**config.mk**
```make
export PLATFORM = asap7
export DESIGN_NAME = pipeline_stall_ctrl_flat
export DESIGN_NICKNAME = d
export VERILOG_FILES = /design/src/rtl/pipeline_stall_ctrl_if.sv /design/src/rtl/pipeline_stall_ctrl.sv /design/src/flat_wrapper.sv
export SDC_FILE = /design/constraint.sdc
export NUM_CORES = 1
export LEC_CHECK = 0
export BUFFER_PORTS_ARGS = -buffer_cell BUFx2_ASAP7_75t_R
export CELL_PAD_IN_SITES_DETAIL_PLACEMENT = 0
export CELL_PAD_IN_SITES_GLOBAL_PLACEMENT = 1
export CORE_AREA = 3 3 11.3 11.5
export CORNER = BC
export DETAILED_ROUTE_END_ITERATION = 8
export DIE_AREA = 0 0 14.3 14.5
export PLACE_DENSITY = 0.92
export SYNTH_ARGS = -nofsm -noshare
export SYNTH_HDL_FRONTEND = slang
export SYNTH_SLANG_ARGS = --single-unit
export TNS_END_PERCENT = 30
```
**constraint.sdc**
```tcl
# times in ps, capacitances in fF
create_clock -name clk -period 682 [get_ports clk]
set_input_delay 102.3 -clock clk [delete_from_list [all_inputs] [get_ports clk]]
set_output_delay 102.3 -clock clk [all_outputs]
set_load 0.5 [all_outputs]
```
**src/rtl/pipeline_stall_ctrl_if.sv**
```systemverilog
// Handshake bundle between the pipeline hazard sources and the stall/flush sequencer.
// The master drives the hazard inputs; the slave (sequencer) drives the stage controls.
interface pipeline_stall_ctrl_if #(
  parameter int unsigned RA_W  = 5,
  parameter int unsigned CNT_W = 16
);
  logic [RA_W-1:0]  id_rs;
  logic [RA_W-1:0]  id_rt;
  logic             id_uses_rt;
  logic             id_md_op;
  logic [RA_W-1:0]  ex_rt;
  logic             ex_mem_read;
  logic             ex_branch_taken;
  logic             pc_write;
  logic             if_id_write;
  logic             if_id_flush;
  logic             id_ex_write;
  logic             id_ex_bubble;
  logic             ex_mem_bubble;
  logic             md_busy;
  logic [CNT_W-1:0] stall_cycles;
  logic [CNT_W-1:0] flush_count;

  modport master (
    output id_rs, id_rt, id_uses_rt, id_md_op, ex_rt, ex_mem_read, ex_branch_taken,
    input  pc_write, if_id_write, if_id_flush, id_ex_write, id_ex_bubble, ex_mem_bubble,
           md_busy, stall_cycles, flush_count
  );

  modport slave (
    input  id_rs, id_rt, id_uses_rt, id_md_op, ex_rt, ex_mem_read, ex_branch_taken,
    output pc_write, if_id_write, if_id_flush, id_ex_write, id_ex_bubble, ex_mem_bubble,
           md_busy, stall_cycles, flush_count
  );
endinterface

```
**src/rtl/pipeline_stall_ctrl.sv**
```systemverilog
// Stall/flush sequencer for the 5-stage pipeline: merges branch flushes, load-use stalls
// and mul/div occupancy by fixed priority, with saturating stall/flush counters.
module pipeline_stall_ctrl #(
  parameter int unsigned MD_LATENCY = 8,
  parameter int unsigned CNT_W      = 16,
  parameter int unsigned RA_W       = 5
) (
  input logic                   clk,
  input logic                   rst,
  pipeline_stall_ctrl_if.slave  bus
);
  localparam int unsigned MdW = $clog2(MD_LATENCY) + 1;

  typedef enum logic {StRun, StMdWait} state_e;

  state_e           r_state;
  logic [MdW-1:0]   r_md_cnt;
  logic [CNT_W-1:0] r_stall_cnt;
  logic [CNT_W-1:0] r_flush_cnt;

  logic w_lu;
  logic w_md_issue;
  logic w_pc_write;
  logic w_if_id_write;
  logic w_if_id_flush;
  logic w_id_ex_write;
  logic w_id_ex_bubble;
  logic w_ex_mem_bubble;
  logic w_md_busy;

  always_comb begin
    w_lu = bus.ex_mem_read && (bus.ex_rt != RA_W'(0)) &&
           ((bus.ex_rt == bus.id_rs) || (bus.id_uses_rt && (bus.ex_rt == bus.id_rt)));
    w_md_issue      = 1'b0;
    w_pc_write      = 1'b1;
    w_if_id_write   = 1'b1;
    w_if_id_flush   = 1'b0;
    w_id_ex_write   = 1'b1;
    w_id_ex_bubble  = 1'b0;
    w_ex_mem_bubble = 1'b0;
    w_md_busy       = 1'b0;
    case (r_state)
      StRun: begin
        if (bus.ex_branch_taken) begin
          // The ID instruction is squashed, so its hazards are irrelevant.
          w_if_id_flush  = 1'b1;
          w_id_ex_bubble = 1'b1;
        end else if (w_lu) begin
          w_pc_write     = 1'b0;
          w_if_id_write  = 1'b0;
          w_id_ex_bubble = 1'b1;
        end else if (bus.id_md_op) begin
          w_md_issue = 1'b1;
        end
      end
      StMdWait: begin
        w_pc_write      = 1'b0;
        w_if_id_write   = 1'b0;
        w_id_ex_write   = 1'b0;
        w_ex_mem_bubble = 1'b1;
        w_md_busy       = 1'b1;
      end
      default: ;
    endcase
  end

  always_ff @(posedge clk) begin
    if (rst) begin
      r_state     <= StRun;
      r_md_cnt    <= '0;
      r_stall_cnt <= '0;
      r_flush_cnt <= '0;
    end else begin
      case (r_state)
        StRun: begin
          if (w_md_issue) begin
            r_state  <= StMdWait;
            r_md_cnt <= MdW'(MD_LATENCY - 1);
          end
        end
        StMdWait: begin
          if (r_md_cnt == '0) r_state <= StRun;
          else                r_md_cnt <= r_md_cnt - 1'b1;
        end
        default: r_state <= StRun;
      endcase
      if (!w_pc_write && (r_stall_cnt != '1)) r_stall_cnt <= r_stall_cnt + 1'b1;
      if (w_if_id_flush && (r_flush_cnt != '1)) r_flush_cnt <= r_flush_cnt + 1'b1;
    end
  end

  assign bus.pc_write      = w_pc_write;
  assign bus.if_id_write   = w_if_id_write;
  assign bus.if_id_flush   = w_if_id_flush;
  assign bus.id_ex_write   = w_id_ex_write;
  assign bus.id_ex_bubble  = w_id_ex_bubble;
  assign bus.ex_mem_bubble = w_ex_mem_bubble;
  assign bus.md_busy       = w_md_busy;
  assign bus.stall_cycles  = r_stall_cnt;
  assign bus.flush_count   = r_flush_cnt;
endmodule
```
**src/flat_wrapper.sv**
```systemverilog
// flat-port wrapper written by rule: the top's interface ports become plain ports
module pipeline_stall_ctrl_flat 
#(
  parameter int unsigned MD_LATENCY = 8,
  parameter int unsigned CNT_W      = 16,
  parameter int unsigned RA_W       = 5
)
  (clk, rst, bus_id_rs, bus_id_rt, bus_id_uses_rt, bus_id_md_op, bus_ex_rt, bus_ex_mem_read, bus_ex_branch_taken, bus_pc_write, bus_if_id_write, bus_if_id_flush, bus_id_ex_write, bus_id_ex_bubble, bus_ex_mem_bubble, bus_md_busy, bus_stall_cycles, bus_flush_count);
  pipeline_stall_ctrl_if #(.RA_W(RA_W), .CNT_W(CNT_W)) bus_i ();
  input logic clk;
  input logic rst;
  input wire logic [$bits(bus_i.id_rs)-1:0] bus_id_rs;
  input wire logic [$bits(bus_i.id_rt)-1:0] bus_id_rt;
  input wire logic [$bits(bus_i.id_uses_rt)-1:0] bus_id_uses_rt;
  input wire logic [$bits(bus_i.id_md_op)-1:0] bus_id_md_op;
  input wire logic [$bits(bus_i.ex_rt)-1:0] bus_ex_rt;
  input wire logic [$bits(bus_i.ex_mem_read)-1:0] bus_ex_mem_read;
  input wire logic [$bits(bus_i.ex_branch_taken)-1:0] bus_ex_branch_taken;
  output wire logic [$bits(bus_i.pc_write)-1:0] bus_pc_write;
  output wire logic [$bits(bus_i.if_id_write)-1:0] bus_if_id_write;
  output wire logic [$bits(bus_i.if_id_flush)-1:0] bus_if_id_flush;
  output wire logic [$bits(bus_i.id_ex_write)-1:0] bus_id_ex_write;
  output wire logic [$bits(bus_i.id_ex_bubble)-1:0] bus_id_ex_bubble;
  output wire logic [$bits(bus_i.ex_mem_bubble)-1:0] bus_ex_mem_bubble;
  output wire logic [$bits(bus_i.md_busy)-1:0] bus_md_busy;
  output wire logic [$bits(bus_i.stall_cycles)-1:0] bus_stall_cycles;
  output wire logic [$bits(bus_i.flush_count)-1:0] bus_flush_count;
  assign bus_i.id_rs = bus_id_rs;
  assign bus_i.id_rt = bus_id_rt;
  assign bus_i.id_uses_rt = bus_id_uses_rt;
  assign bus_i.id_md_op = bus_id_md_op;
  assign bus_i.ex_rt = bus_ex_rt;
  assign bus_i.ex_mem_read = bus_ex_mem_read;
  assign bus_i.ex_branch_taken = bus_ex_branch_taken;
  assign bus_pc_write = bus_i.pc_write;
  assign bus_if_id_write = bus_i.if_id_write;
  assign bus_if_id_flush = bus_i.if_id_flush;
  assign bus_id_ex_write = bus_i.id_ex_write;
  assign bus_id_ex_bubble = bus_i.id_ex_bubble;
  assign bus_ex_mem_bubble = bus_i.ex_mem_bubble;
  assign bus_md_busy = bus_i.md_busy;
  assign bus_stall_cycles = bus_i.stall_cycles;
  assign bus_flush_count = bus_i.flush_count;
  pipeline_stall_ctrl #(.MD_LATENCY(MD_LATENCY), .CNT_W(CNT_W), .RA_W(RA_W)) u_core (.clk(clk), .rst(rst), .bus(bus_i));
endmodule
```
# Word-level counts from Yosys, hierarchy flattened

Cells that the tools add are included.
Widths: inputs -> output; s select.

Add/subtract/negate cells: 3
Equality and inequality tests: 6
Multiplexer cells: 20
Bitwise logic cells: 1
Reduce and logical (&&, ||, !) cells: 10

Operators with widths:

| cell                  | count |
|---|---|
| $add 16x1->16 const B | 2 |
| $ne 16x16->1 const B  | 2 |
| $mux 1                | 15 |
| $eq 5x5->1            | 2 |
| $mux 4                | 2 |
| $pmux 4 s2            | 1 |
| $logic_and 1x1->1     | 5 |
| $reduce_bool 5->1     | 1 |
| $logic_not 4->1       | 1 |
| $pmux 1 s2            | 2 |
| $sub 4x1->4 const B   | 1 |
| $ne 2x1->1 const B    | 1 |
| $ne 2x2->1 const B    | 1 |
| $reduce_and 2->1      | 1 |
| $logic_not 1->1       | 1 |
| $logic_or 1x1->1      | 1 |
| $not 1->1             | 1 |

Bits in registers: 37
Input bits: 21
Output and inout port bits: 39
Logic and storage cells: 44

# Logic depth before layout (Yosys ltp)

Gate-level depths: netlist of the first run.

Depth in word-level cells: 9
Gate-level depth with buffers: 8
Mapped depth without buffers: 6

# Worst setup path after synthesis of the first run

Ideal clock, no wire load.

Path type: input-to-output
Start point: input port bus_ex_rt[1]
End point: output port bus_pc_write
Data arrival time: 201.0 ps
Required time: 579.7 ps
Slack: 378.7 ps
Stages: 5
Buffers on the path: 1
Cell sequence: XNOR2x2 -> AND5x1 -> AOI21x1 -> OA31x2 -> BUFx2

Cells in the longest elaborated chain, start to end: 7
Elaborated cells between the ends (all ways): 10
Classes of those cells: eq/ne: 2; mux: 3; reduce/logical: 5

RTL lines:

| element                  | RTL line                  | source |
|---|---|---|
| start: declaration       | flat_wrapper.sv:16        | `input wire logic [$bits(bus_i.ex_rt)-1:0] bus_ex_rt;` |
| $eq 5x5->1               | pipeline_stall_ctrl.sv:33 | `((bus.ex_rt == bus.id_rs) \|\| (bus.id_uses_rt && (bus.ex_rt == bus.id_rt)));` |
| $logic_and 1x1->1        | pipeline_stall_ctrl.sv:33 |  |
| $logic_or 1x1->1         | pipeline_stall_ctrl.sv:33 |  |
| $logic_and 1x1->1 (*)    | pipeline_stall_ctrl.sv:32 | `w_lu = bus.ex_mem_read && (bus.ex_rt != RA_W'(0)) &&` |
| $mux 1 (*) (2 in series) | -                         |  |
| $pmux 1 s2 (*)           | -                         |  |
| end: declaration         | flat_wrapper.sv:19        | `output wire logic [$bits(bus_i.pc_write)-1:0] bus_pc_write;` |

Every way passes the cells marked *; elsewhere a longest branch is shown, timed or not.

# Worst setup path in the final report of the first run

Start point: input port bus_ex_rt[1]
End point: output port bus_id_ex_bubble

Cells in the longest elaborated chain, start to end: 7
Elaborated cells between the ends (all ways): 10
Classes of those cells: eq/ne: 2; mux: 3; reduce/logical: 5

RTL lines:

| element               | RTL line                  | source |
|---|---|---|
| $eq 5x5->1            | pipeline_stall_ctrl.sv:33 |  |
| $logic_and 1x1->1     | pipeline_stall_ctrl.sv:33 |  |
| $logic_or 1x1->1      | pipeline_stall_ctrl.sv:33 |  |
| $logic_and 1x1->1 (*) | pipeline_stall_ctrl.sv:32 |  |
| $mux 1 (*)            | pipeline_stall_ctrl.sv:48 | `end else if (w_lu) begin` |
| $mux 1 (*)            | pipeline_stall_ctrl.sv:44 | `if (bus.ex_branch_taken) begin` |
| $mux 1 (*)            | pipeline_stall_ctrl.sv:42 | `case (r_state)` |
| end: declaration      | flat_wrapper.sv:23        | `output wire logic [$bits(bus_i.id_ex_bubble)-1:0] bus_id_ex_bubble;` |

Marked as above.

==> impl_metrics.sql, run 1 <==
INSERT INTO impl_metrics (metric_group, metric, value, unit) VALUES
('yosys', 'syn_nets', '255', ''),
('routing', 'drt_first_iter_violations', '73', ''),
('clock_tree', 'cts_made_buffers', '5', ''),
('yosys', 'post_syn_area_per_cell', '0.1274', 'µm²'),
('timing', 'final.period_utilization', '0.4784', ''),
('routing', 'remaining_drc_errors', '0', ''),
('floorplan', 'floorplan.die.width', '14.30', 'µm'),
('worst_setup_path', 'worst_path_most_repeated_cell', 'BUFx2', ''),
('global_routing', 'grt_pass1_vias', '2032', ''),
('worst_setup_path', 'destination_of_the_critical_timing_path', 'bus_id_ex_bubble', ''),
('global_routing', 'largest_net_degree_at_the_start_of_global_routing', '28', ''),
('place', 'io_buffers', '59', ''),
('routing', 'drt-vias-per-instance', '5.997', ''),
('worst_setup_path', 'cp-start-kind', 'input pin', ''),
('worst_setup_path', 'setup.worst_path.class', 'input pin to output pin', ''),
('timing', 'worst_slack', '355.7', 'ps'),
('routing', 'post_drt_wl_per_cell', '1.849', 'µm'),
('routing', 'drtPass1Iterations', '2', ''),
('yosys', 'synth.lib_cells_used.distinct', '35', ''),
('layout', 'antennaDiodeCount', '0', ''),
('place', 'gp_routability_congestion', '0.5039', ''),
('routing', 'antenna_left', '0', ''),
('floorplan', 'design.die.area', '207.4', 'µm²'),
('yosys', 'post_synth_inst_count', '234', ''),
('clock_tree', 'clock_sinks', '37', ''),
('timing', 'timing_max_transition_violations_final', '0', ''),
('floorplan', 'initial_utilization', '0.4453', ''),
('layout', 'area_grow_syn2layout', '20.15', '%'),
('worst_setup_path', 'cp_max_fo', '3', ''),
('worst_setup_path', 'critPathArrivalTime', '224', 'ps'),
('timing', 'fin_tns_setup', '0', 'ps'),
('worst_setup_path', 'worst_r2r_src', 'u_core.bus.stall_cycles[0]', ''),
('yosys', 'area_of_the_mapped_netlist', '29.80', 'µm²'),
('yosys', 'synthFlopType', 'DFFHQNx1', ''),
('routing', 'dr_total_vias', '2111', ''),
('floorplan', 'ioPinCount', '60', ''),
('power_and_ir_drop', 'power', '0.0001721', 'W'),
('place', 'dp_slack', '355.4', 'ps'),
('worst_setup_path', 'required', '580', 'ps'),
('floorplan', 'floorplan.core_area', '66.92', 'µm²'),
('power_and_ir_drop', 'leakage', '22.33', 'nW'),
('min_path', 'path_class_of_the_lowest_slack_min_delay_path', 'register to register', ''),
('floorplan', 'die_height', '14.50', 'µm'),
('power_and_ir_drop', 'power-per-cell-area', '4805', 'mW/mm²'),
('global_routing', 'grt_overflow_total', '0', ''),
('timing', 'fin_crit', '326.3', 'ps'),
('timing', 'tightestPinTransition', '139.1', 'ps'),
('routing', 'drt-total-wl', '651', 'µm'),
('worst_setup_path', 'worstReg2RegEnd', 'u_core.bus.stall_cycles[11]', ''),
('timing', 'slew_headroom', '0.5652', ''),
('worst_setup_path', 'cp-end-kind', 'output pin', ''),
('place', 'detailed_place_hpwl', '533.4', 'µm'),
('timing', 'upper_clock_frequency_limit', '3065', 'MHz'),
('clock_tree', 'cts_tree', 'built', ''),
('global_routing', 'track_usage', '0.03744', ''),
('layout', 'fill_cells', '383', ''),
('worst_setup_path', 'rrSetupSlack', '420', 'ps'),
('layout', 'finalNetCount', '312', ''),
('global_routing', 'wire_length_of_the_first_global_routing_pass', '999', 'µm'),
('timing', 'grt_setup_unrepaired', 'no', ''),
('timing', 'finalSetupViolations', '0', ''),
('clock_tree', 'worst_setup_hold_path_clk_slew', '28', 'ps'),
('clock_tree', 'htree_levels', '2', ''),
('yosys', 'synth_seq_area_share', '0.3620', ''),
('outcome', 'run_status', 'finished, final reports clean', ''),
('job', 'cap_viol_max_count', '0', ''),
('yosys', 'yosys_register_bits', '37', ''),
('yosys', 'yosys_warnings', '1', ''),
('timing', 'skew', '4.181', 'ps'),
('clock_tree', 'cts_setup_buffers', '0', ''),
('floorplan', 'row_count', '30', '');
per-layer routing:
metal  global-route usage  wire length, µm  vias to the layer above
M4                0.03513              112                       32
M1                      -                -                      895
M6                      0                0                        0
M3                0.06597              276                      109
M5                0.01616               34                        0
M2                0.06818              227                     1075
M7                      0                0                        -
cell families (layout without fill, tap and decap cells):
group / after synthesis / count (layout) / share of synthesized area
and+or+nand+nor: 93 / 93 / 0.2984
DFF: 37 / 37 / 0.3620
AOI/OAI and AO/OA: 38 / 38 / 0.1575
buffers and inverters: 50 / 108 / 0.09589
xor gates and xnor gates: 16 / 16 / 0.08611
Yosys cell counts (2+ instances only):
| cell | instances | share of area |
|---|---|---|
| OR3x1 | 11 | 0.032 |
| OA21x2 | 6 | 0.021 |
| OR2x2 | 7 | 0.021 |
| OR4x1 | 3 | 0.010 |
| BUFx2 | 5 | 0.012 |
| AOI211x1 | 3 | 0.018 |
| OA31x2 | 2 | 0.015 |
| OR5x1 | 7 | 0.027 |
| INVx2 | 2 | 0.0039 |
| NAND2x1 | 15 | 0.044 |
| AO21x1 | 15 | 0.044 |
| XNOR2x2 | 15 | 0.081 |
| AND2x2 | 8 | 0.023 |
| OA211x2 | 2 | 0.0078 |
| BUFx6f | 2 | 0.0098 |
| AOI21x1 | 4 | 0.016 |
| DFFHQNx1 | 37 | 0.36 |
| AND3x1 | 21 | 0.062 |
| INVx1 | 39 | 0.057 |
| OR3x2 | 2 | 0.0068 |
| NOR2x1 | 9 | 0.026 |
| AND4x1 | 4 | 0.014 |
| AOI221x1 | 3 | 0.021 |
report_power, final:
group	total, W	internal, W	switching [W]
combinational	0.0000228	0.0000122	0.0000107
clock	0.0000631	0.0000337	0.0000294
sequential	0.0000861	0.0000836	0.00000252
total	0.000172	0.000129	0.0000426
worst max-delay path, delay by kind of cell:
| family | cells | cell delay, ps |
|---|---|---|
| AND/OR/NAND/NOR | 2 | 44 |
| AO/OA/AOI/OAI | 2 | 28 |
| buffers and inverters | 2 | 27 |
| XOR/XNOR | 1 | 21 |
registers in the layout (all words and copies together), names as in the netlist:
register	count
u_core.bus.stall_cycles	16
u_core.r_md_cnt	4
u_core.r_state	1
u_core.bus.flush_count	16
final cells by class:
type | instances | area [µm²] | area share
Clock buffer | 7 | 0.9185 | 0.02565
Tap cell | 60 | 1.750 | 0.04886
Multi-Input combinational cell | 147 | 16.15 | 0.4511
Sequential cell | 37 | 10.79 | 0.3013
Clock inverter | 1 | 0.07290 | 0.002036
Inverter | 41 | 1.823 | 0.05090
Timing Repair Buffer | 59 | 4.301 | 0.1201
placed cells by master (no fill, tap or decap):
| cell type | n |
|---|---|
| OA211x2 | 2 |
| AO21x1 | 15 |
| AND5x1 | 1 |
| INVx1 | 39 |
| XNOR2x2 | 15 |
| XOR2x2 | 1 |
| NAND2x1 | 15 |
| NAND3x1 | 1 |
| OR4x1 | 3 |
| AND4x2 | 1 |
| AO22x2 | 1 |
| OR2x2 | 7 |
| NOR2x1 | 9 |
| AND3x2 | 1 |
| OR3x1 | 11 |
| BUFx24 | 1 |
| OA31x2 | 2 |
| AOI21x1 | 4 |
| DFFHQNx1 | 37 |
| INVx2 | 2 |
| NOR3x1 | 1 |
| AO31x2 | 1 |
| BUFx4f | 1 |
| OR5x1 | 7 |
| INVx3 | 1 |
| AND2x2 | 8 |
| OR3x2 | 2 |
| AOI211x1 | 3 |
| AOI221x1 | 3 |
| AND3x1 | 21 |
| AND4x1 | 4 |
| OA21x2 | 6 |
| NAND3x2 | 1 |
| OAI21x1 | 1 |
| BUFx2 | 64 |
worst min-delay path by stage:
| stage | startpoint | to | slack, ps | cells after the start |
|---|---|---|---|---|
| 2_1_floorplan | u_core.bus.stall_cycles[6] | u_core.bus.stall_cycles[6] | 37 | 1 |
| 3_3_place_gp | u_core.bus.stall_cycles[6] | u_core.bus.stall_cycles[6] | 38 | 1 |
| 3_5_place_dp | u_core.bus.stall_cycles[6] | u_core.bus.stall_cycles[6] | 39 | 1 |
| 4_1_cts | u_core.bus.stall_cycles[6] | u_core.bus.stall_cycles[6] | 40 | 1 |
| 5_1_grt | u_core.bus.stall_cycles[6] | u_core.bus.stall_cycles[6] | 43 | 1 |
| 6_report | u_core.bus.stall_cycles[6] | u_core.bus.stall_cycles[6] | 40 | 1 |
stage by stage:
step | utilization | cell area (µm²) | std cells | hold slack, ps
after global routing | 0.5351 | 35.81 | 352 | 43.24
after CTS | 0.5351 | 35.81 | 352 | 40.16
after detailed placement | 0.5203 | 34.82 | 344 | 39.29
final | 0.5351 | 35.81 | 352 | 39.78
after floorplan | - | 29.80 | 234 | 37.42
after global placement | 0.5203 | 34.82 | 344 | 38.44
No activity file was read; power rests on OpenSTA's default activity.
==> run 2: changes to the inputs <==
--- a/config.mk
+++ b/config.mk
@@ -8,11 +8,11 @@
 export BUFFER_PORTS_ARGS = -buffer_cell BUFx2_ASAP7_75t_R
 export CELL_PAD_IN_SITES_DETAIL_PLACEMENT = 0
 export CELL_PAD_IN_SITES_GLOBAL_PLACEMENT = 1
-export CORE_AREA = 3 3 11.3 11.5
+export CORE_AREA = 3 3 12.1 12.3
 export CORNER = BC
 export DETAILED_ROUTE_END_ITERATION = 8
-export DIE_AREA = 0 0 14.3 14.5
-export PLACE_DENSITY = 0.92
+export DIE_AREA = 0 0 15.1 15.3
+export PLACE_DENSITY = 0.83
 export SYNTH_ARGS = -nofsm -noshare
 export SYNTH_HDL_FRONTEND = slang
 export SYNTH_SLANG_ARGS = --single-unit
==> constraint.sdc (replaced) <==
# times in ps, capacitances in fF
create_clock -name clk -period 280 [get_ports clk]
set_input_delay 42 -clock clk [delete_from_list [all_inputs] [get_ports clk]]
set_output_delay 42 -clock clk [all_outputs]
set_load 0.5 [all_outputs]
==> run 2 against run 1 <==
Compared with the run above:
- register-to-register slack lost 390 ps
- hold slack lost 12 ps
- non-clock buffer count grew 2
- routed wire length grew 4.5%
- critical path depth is the same
- sequential power grew 140%
- global-route usage shrank 0.13 points
- first-iteration DRC count shrank 62%
- clock power grew 62%
- combinational power grew 150%
==> impl_metrics.sql, run 2 (same netlist as run 1, synthesis figures left out) <==
INSERT INTO impl_metrics (metric_group, metric, value, unit) VALUES
('clock_tree', 'clk_root_buffer_cell', 'BUFx2', ''),
('timing', 'grt_setup_unrepaired', 'no', ''),
('clock_tree', 'cts_tree', 'built', ''),
('power_and_ir_drop', 'leakage', '22.01', 'nW'),
('worst_setup_path', 'cp-start-kind', 'register', ''),
('min_path', 'path_class_of_the_lowest_slack_min_delay_path', 'input pin to register', ''),
('routing', 'dr_total_vias', '2143', ''),
('global_routing', 'largest_net_degree_at_the_start_of_global_routing', '20', ''),
('routing', 'remaining_drc_errors', '0', ''),
('clock_tree', 'worst_setup_hold_path_clk_slew', '25', 'ps'),
('layout', 'final_cell_mix', 'BUFx2 (65), INVx1 (39), DFFHQNx1 (37)', ''),
('worst_setup_path', 'setup.worst_path.class', 'register to register', ''),
('clock_tree', 'postCtsResizedCells', '0', ''),
('worst_setup_path', 'cp_max_fo', '19', ''),
('floorplan', 'floorplan.die.width', '15.10', 'µm'),
('routing', 'post_drt_wl_per_cell', '1.894', 'µm'),
('clock_tree', 'cts_setup_buffers', '0', ''),
('routing', 'drt-vias-per-instance', '5.969', ''),
('timing', 'finalSetupViolations', '0', ''),
('place', 'gp_routability_congestion', '0.4990', ''),
('timing', 'final.period_utilization', '0.9069', ''),
('routing', 'drt_first_iter_violations', '28', ''),
('outcome', 'run_status', 'finished, final reports clean', ''),
('worst_setup_path', 'rr_worst_depth', '7', ''),
('floorplan', 'floorplan.core_area', '80.83', 'µm²'),
('place', 'dp_slack', '26.09', 'ps'),
('worst_setup_path', 'required', '310', 'ps'),
('routing', 'drtPass1Iterations', '4', ''),
('power_and_ir_drop', 'vdd_drop_max', '2.293', 'mV'),
('place', 'detailed_place_hpwl', '568.5', 'µm'),
('floorplan', 'initial_utilization', '0.3687', ''),
('timing', 'finalHoldViolCount', '0', ''),
('global_routing', 'grt_overflow_total', '0', ''),
('clock_tree', 'worstSkewPairLatency', '39', 'ps'),
('place', 'io_buffers', '59', ''),
('global_routing', 'track_usage', '0.03618', ''),
('layout', 'antennaDiodeCount', '0', ''),
('clock_tree', 'clock_sinks', '37', ''),
('global_routing', 'grt_pass1_vias', '2042', ''),
('floorplan', 'die_height', '15.30', 'µm'),
('job', 'cap_viol_max_count', '0', ''),
('layout', 'finalNetCount', '314', ''),
('worst_setup_path', 'rrSetupSlack', '26', 'ps'),
('clock_tree', 'cts_max_path_buffers', '2', ''),
('floorplan', 'row_count', '33', ''),
('timing', 'fin_crit', '253.9', 'ps'),
('timing', 'skew', '3.922', 'ps'),
('clock_tree', 'cts_made_buffers', '5', ''),
('clock_tree', 'hold_buffers', '0', ''),
('floorplan', 'design.die.area', '231.0', 'µm²'),
('routing', 'drt-total-wl', '680', 'µm'),
('routing', 'antenna_left', '0', ''),
('timing', 'slew_headroom', '0.7509', ''),
('layout', 'proportion_of_layout_cells_with_a_drive_suffix_above_1', '0.4027', ''),
('power_and_ir_drop', 'power-per-cell-area', '10310', 'mW/mm²'),
('clock_tree', 'htree_levels', '2', ''),
('timing', 'worst_slack', '26.05', 'ps'),
('floorplan', 'ioPinCount', '60', ''),
('min_path', 'whs_path_depth', '2', ''),
('timing', 'tightestPinTransition', '79.70', 'ps'),
('timing', 'fin_tns_setup', '0', 'ps'),
('timing', 'timing_max_transition_violations_final', '0', ''),
('layout', 'layout_commonest_cell', 'BUFx2', ''),
('worst_setup_path', 'cp-end-kind', 'register', ''),
('timing', 'upper_clock_frequency_limit', '3938', 'MHz'),
('min_path', 'min_delay_worst_endpoint', 'u_core.bus.flush_count[10]', ''),
('worst_setup_path', 'worst_r2r_src', 'u_core.bus.stall_cycles[0]', ''),
('min_path', 'min-delay-start', 'rst', ''),
('worst_setup_path', 'critPathArrivalTime', '284', 'ps'),
('global_routing', 'wire_length_of_the_first_global_routing_pass', '1052', 'µm'),
('worst_setup_path', 'worstReg2RegEnd', 'u_core.bus.stall_cycles[13]', ''),
('layout', 'area_grow_syn2layout', '19.86', '%');
==> run 2: cell count changes in the layout (fill, tap and decap cells not counted), sizes merged <==
cell / delta
INV: -1
BUF: +2
==> run 2: layout make-up <==
cell class / count / area [µm²]
fill: 416 / 45.11
multi-input combinational: 147 / 16.15
sequential: 37 / 10.79
timing repair buffer: 61 / 4.476
tap: 66 / 1.925
inverter: 41 / 1.823
clock buffer: 7 / 0.5540
==> run 2: worst max path at each step <==
stage                                  endpoint  cells after the start  slack (ps)                       start
global route        u_core.bus.stall_cycles[13]                      7          20  u_core.bus.stall_cycles[0]
finish              u_core.bus.stall_cycles[13]                      7          26  u_core.bus.stall_cycles[0]
CTS                 u_core.bus.stall_cycles[13]                      7          27  u_core.bus.stall_cycles[0]
floorplan            u_core.bus.stall_cycles[5]                      8          48  u_core.bus.stall_cycles[0]
global placement     u_core.bus.stall_cycles[8]                      7          28  u_core.bus.stall_cycles[0]
detailed placement  u_core.bus.stall_cycles[13]                      7          26  u_core.bus.stall_cycles[0]
==> run 2: routing by layer <==
layer  global-route usage  wire, µm  up-vias
M7                      0         0        -
M1                      -         -      898
M4                0.03782       128       29
M6                      0         0        0
M3                0.06186       282      119
M5                0.01030        24        0
M2                0.06933       245     1097
==> run 2: power breakdown <==
| group | total (W) | internal (W) | leakage (nW) | switching (W) |
|---|---|---|---|---|
| registers | 0.000210 | 0.000204 | 6.08 | 0.00000602 |
| logic | 0.0000569 | 0.0000305 | 15.6 | 0.0000263 |
| clock network | 0.000102 | 0.0000373 | 0.348 | 0.0000645 |
==> run 2: worst max-delay path: stages (launching register included) <==
cell	delay [ps]
DFFHQNx1	49
OR5x1	38
OR3x2	34
OR3x1	22
AO22x2	42
BUFx3	29
AOI211x1	11
OR2x2	18
==> run 2: through the flow <==
stage                     total power (W)  std cells  hold slack, ps    util  instance area [µm²]
after CTS                       0.0003710        359           25.36  0.4419                35.72
final                           0.0003682        359           27.50  0.4419                35.72
after global placement          0.0002751        352           39.11  0.4351                35.17
after global routing            0.0003796        359           27.16  0.4419                35.72
after floorplan                 0.0002630        234           37.42       -                29.80
after detailed placement        0.0002753        352           38.87  0.4351                35.17
==> run 3: changes to the inputs <==
--- a/config.mk
+++ b/config.mk
@@ -13,6 +13,7 @@
 export DETAILED_ROUTE_END_ITERATION = 8
 export DIE_AREA = 0 0 15.1 15.3
 export PLACE_DENSITY = 0.83
+export SETUP_SLACK_MARGIN = 40.0
 export SYNTH_ARGS = -nofsm -noshare
 export SYNTH_HDL_FRONTEND = slang
 export SYNTH_SLANG_ARGS = --single-unit
==> run 3 against run 2 <==
Compared with the run above:
- clock-buffer cell count unchanged
- sequential share of layout area fell by 0.37 points
- cell area grew 1.2%
- hold slack lost 0.18 ps
- global-route usage unchanged
- critical endpoint is now u_core.bus.flush_count[10]
- largest cell class unchanged
==> impl_metrics.sql, run 3 (same netlist as run 1, synthesis figures left out) <==
INSERT INTO impl_metrics (metric_group, metric, value, unit) VALUES
('worst_setup_path', 'critPathArrivalTime', '262', 'ps'),
('worst_setup_path', 'cp-end-kind', 'register', ''),
('clock_tree', 'clk_root_buffer_cell', 'BUFx2', ''),
('power_and_ir_drop', 'sequential_share_of_power', '0.564', ''),
('layout', 'multi_input_comb_area', '16.15', 'µm²'),
('timing', 'fin_crit', '232.6', 'ps'),
('place', 'detailed_place_hpwl', '568.5', 'µm'),
('power_and_ir_drop', 'power.share.clock', '0.273', ''),
('routing', 'post_drt_wl_per_cell', '1.874', 'µm'),
('timing', 'grt_setup_unrepaired', 'yes', ''),
('global_routing', 'grt_pass1_vias', '2066', ''),
('routing', 'antenna_left', '0', ''),
('layout', 'finish.instance_area', '36.16', 'µm²'),
('routing', 'drtPass1Iterations', '4', ''),
('routing', 'dr_total_vias', '2162', ''),
('layout', 'area_grow_syn2layout', '21.33', '%'),
('timing', 'final.period_utilization', '0.8306', ''),
('clock_tree', 'worstSkewPairLatency', '39', 'ps'),
('worst_setup_path', 'worstReg2RegEnd', 'u_core.bus.flush_count[10]', ''),
('floorplan', 'ioPinCount', '60', ''),
('worst_setup_path', 'worst_r2r_src', 'u_core.bus.flush_count[1]', ''),
('layout', 'antennaDiodeCount', '0', ''),
('place', 'dpl_cell_area', '35.17', 'µm²'),
('worst_setup_path', 'setup.worst_path.class', 'register to register', ''),
('routing', 'drt-vias-per-instance', '5.940', ''),
('layout', 'finalCoreUtilization', '0.4473', ''),
('timing', 'fin_tns_setup', '0', 'ps'),
('global_routing', 'grt_overflow_total', '0', ''),
('min_path', 'min-delay-start', 'rst', ''),
('timing', 'upper_clock_frequency_limit', '4300', 'MHz'),
('worst_setup_path', 'cp-start-kind', 'register', ''),
('power_and_ir_drop', 'power.combinational.fraction', '0.162', ''),
('outcome', 'run_status', 'finished, final reports clean', ''),
('job', 'cap_viol_max_count', '0', ''),
('floorplan', 'design.die.area', '231.0', 'µm²'),
('clock_tree', 'hold_buffers', '0', ''),
('place', 'gp_routability_congestion', '0.4990', ''),
('timing', 'final.hold.worst_slack', '27.32', 'ps'),
('layout', 'finalNetCount', '319', ''),
('power_and_ir_drop', 'vdd_drop_max', '2.275', 'mV'),
('worst_setup_path', 'required', '309', 'ps'),
('timing', 'skew', '3.711', 'ps'),
('layout', 'proportion_of_layout_cells_with_a_drive_suffix_above_1', '0.4128', ''),
('power_and_ir_drop', 'cell_internal_pwr', '0.0002738', 'W'),
('timing', 'slew_headroom', '0.7472', ''),
('power_and_ir_drop', 'leakage', '22.52', 'nW'),
('floorplan', 'initial_utilization', '0.3687', ''),
('global_routing', 'track_usage', '0.03618', ''),
('timing', 'tightestPinTransition', '80.89', 'ps'),
('global_routing', 'largest_net_degree_at_the_start_of_global_routing', '16', ''),
('power_and_ir_drop', 'switching_share', '0.2616', ''),
('timing', 'finalSetupViolations', '0', ''),
('min_path', 'min_delay_worst_endpoint', 'u_core.r_md_cnt[0]', ''),
('floorplan', 'floorplan.die.width', '15.10', 'µm'),
('clock_tree', 'cts_tree', 'built', ''),
('power_and_ir_drop', 'power-per-cell-area', '10260', 'mW/mm²'),
('routing', 'remaining_drc_errors', '0', ''),
('power_and_ir_drop', 'switchingPower', '0.00009700', 'W'),
('layout', 'fill_cells', '417', ''),
('floorplan', 'floorplan.core_area', '80.83', 'µm²'),
('routing', 'drt-total-wl', '682', 'µm'),
('clock_tree', 'cts_made_buffers', '5', ''),
('floorplan', 'row_count', '33', ''),
('worst_setup_path', 'rrSetupSlack', '47', 'ps'),
('clock_tree', 'cts_max_path_buffers', '2', ''),
('routing', 'drt_first_iter_violations', '31', ''),
('clock_tree', 'clock_sinks', '37', ''),
('global_routing', 'wire_length_of_the_first_global_routing_pass', '1053', 'µm'),
('timing', 'timing_max_transition_violations_final', '0', ''),
('place', 'io_buffers', '59', ''),
('floorplan', 'die_height', '15.30', 'µm'),
('min_path', 'path_class_of_the_lowest_slack_min_delay_path', 'input pin to register', ''),
('worst_setup_path', 'rr_worst_depth', '6', ''),
('clock_tree', 'worst_setup_hold_path_clk_slew', '24', 'ps'),
('layout', 'layout_commonest_cell', 'BUFx2', ''),
('layout', 'final_cell_mix', 'BUFx2 (65), INVx1 (39), DFFHQNx1 (37)', ''),
('worst_setup_path', 'cp_max_fo', '10', ''),
('min_path', 'whs_path_depth', '2', ''),
('clock_tree', 'htree_levels', '2', ''),
('timing', 'finalHoldViolCount', '0', ''),
('power_and_ir_drop', 'power', '0.0003708', 'W'),
('layout', 'regArea', '10.79', 'µm²'),
('clock_tree', 'postCtsResizedCells', '0', '');
run 3: cell types whose count changed in the layout (fill, tap and decap cells not counted):
cell	before	now
BUFx3	2	7
run 3: metrics by stage:
step / std cells / setup WS [ps]
after floorplan: 234 / 48.15
after global placement: 352 / 28.49
after detailed placement: 352 / 26.09
after CTS: 362 / 44.41
after global routing: 364 / 39.87
final: 364 / 47.44
run 3: cell type report:
| cell class | count | share of cell area |
|---|---|---|
| Tap cell | 66 | 0.05323 |
| Sequential cell | 37 | 0.2984 |
| Inverter | 41 | 0.05040 |
| Multi-Input combinational cell | 147 | 0.4468 |
| Timing Repair Buffer | 66 | 0.1359 |
| Clock buffer | 7 | 0.01532 |
run 3: worst max path at each step:
stage                               startpoint                          end  slack (ps)  cells after the start
global placement    u_core.bus.stall_cycles[0]   u_core.bus.stall_cycles[8]          28                      7
global route         u_core.bus.flush_count[1]   u_core.bus.flush_count[10]          40                      6
finish               u_core.bus.flush_count[1]   u_core.bus.flush_count[10]          47                      6
CTS                 u_core.bus.stall_cycles[0]  u_core.bus.stall_cycles[13]          44                      7
floorplan           u_core.bus.stall_cycles[0]   u_core.bus.stall_cycles[5]          48                      8
detailed placement  u_core.bus.stall_cycles[0]  u_core.bus.stall_cycles[13]          26                      7
run 3: timing repair:
item | 4_1_cts | 5_1_grt
setup buffers | 3 | 2
endpoints found under the setup margin | 6 | 5
pin swaps | 0 | 0
run 3: power by group through the flow:
stage	clock network (W)	registers [W]	logic [W]
after global placement	0	0.000218	0.0000575
after floorplan	0	0.000216	0.0000466
after global routing	0.000110	0.000210	0.0000633
final	0.000101	0.000209	0.0000603
after CTS	0.000104	0.000210	0.0000598
after detailed placement	0	0.000218	0.0000577
run 3: worst max-delay path, cell delays in order, from the launching register on:
cell	delay, ps
DFFHQNx1	52
OR5x1	47
OR4x1	36
NAND2x1	29
OR2x2	26
XNOR2x2	26
NOR2x1	7
run 3: metal layers:
| metal | global-route usage | wire length (µm) | up-vias |
|---|---|---|---|
| M1 | - | - | 908 |
| M2 | 0.06845 | 243 | 1106 |
| M3 | 0.06264 | 287 | 119 |
| M4 | 0.03782 | 126 | 29 |
| M5 | 0.01030 | 24 | 0 |
| M6 | 0 | 0 | 0 |
| M7 | 0 | 0 | - |
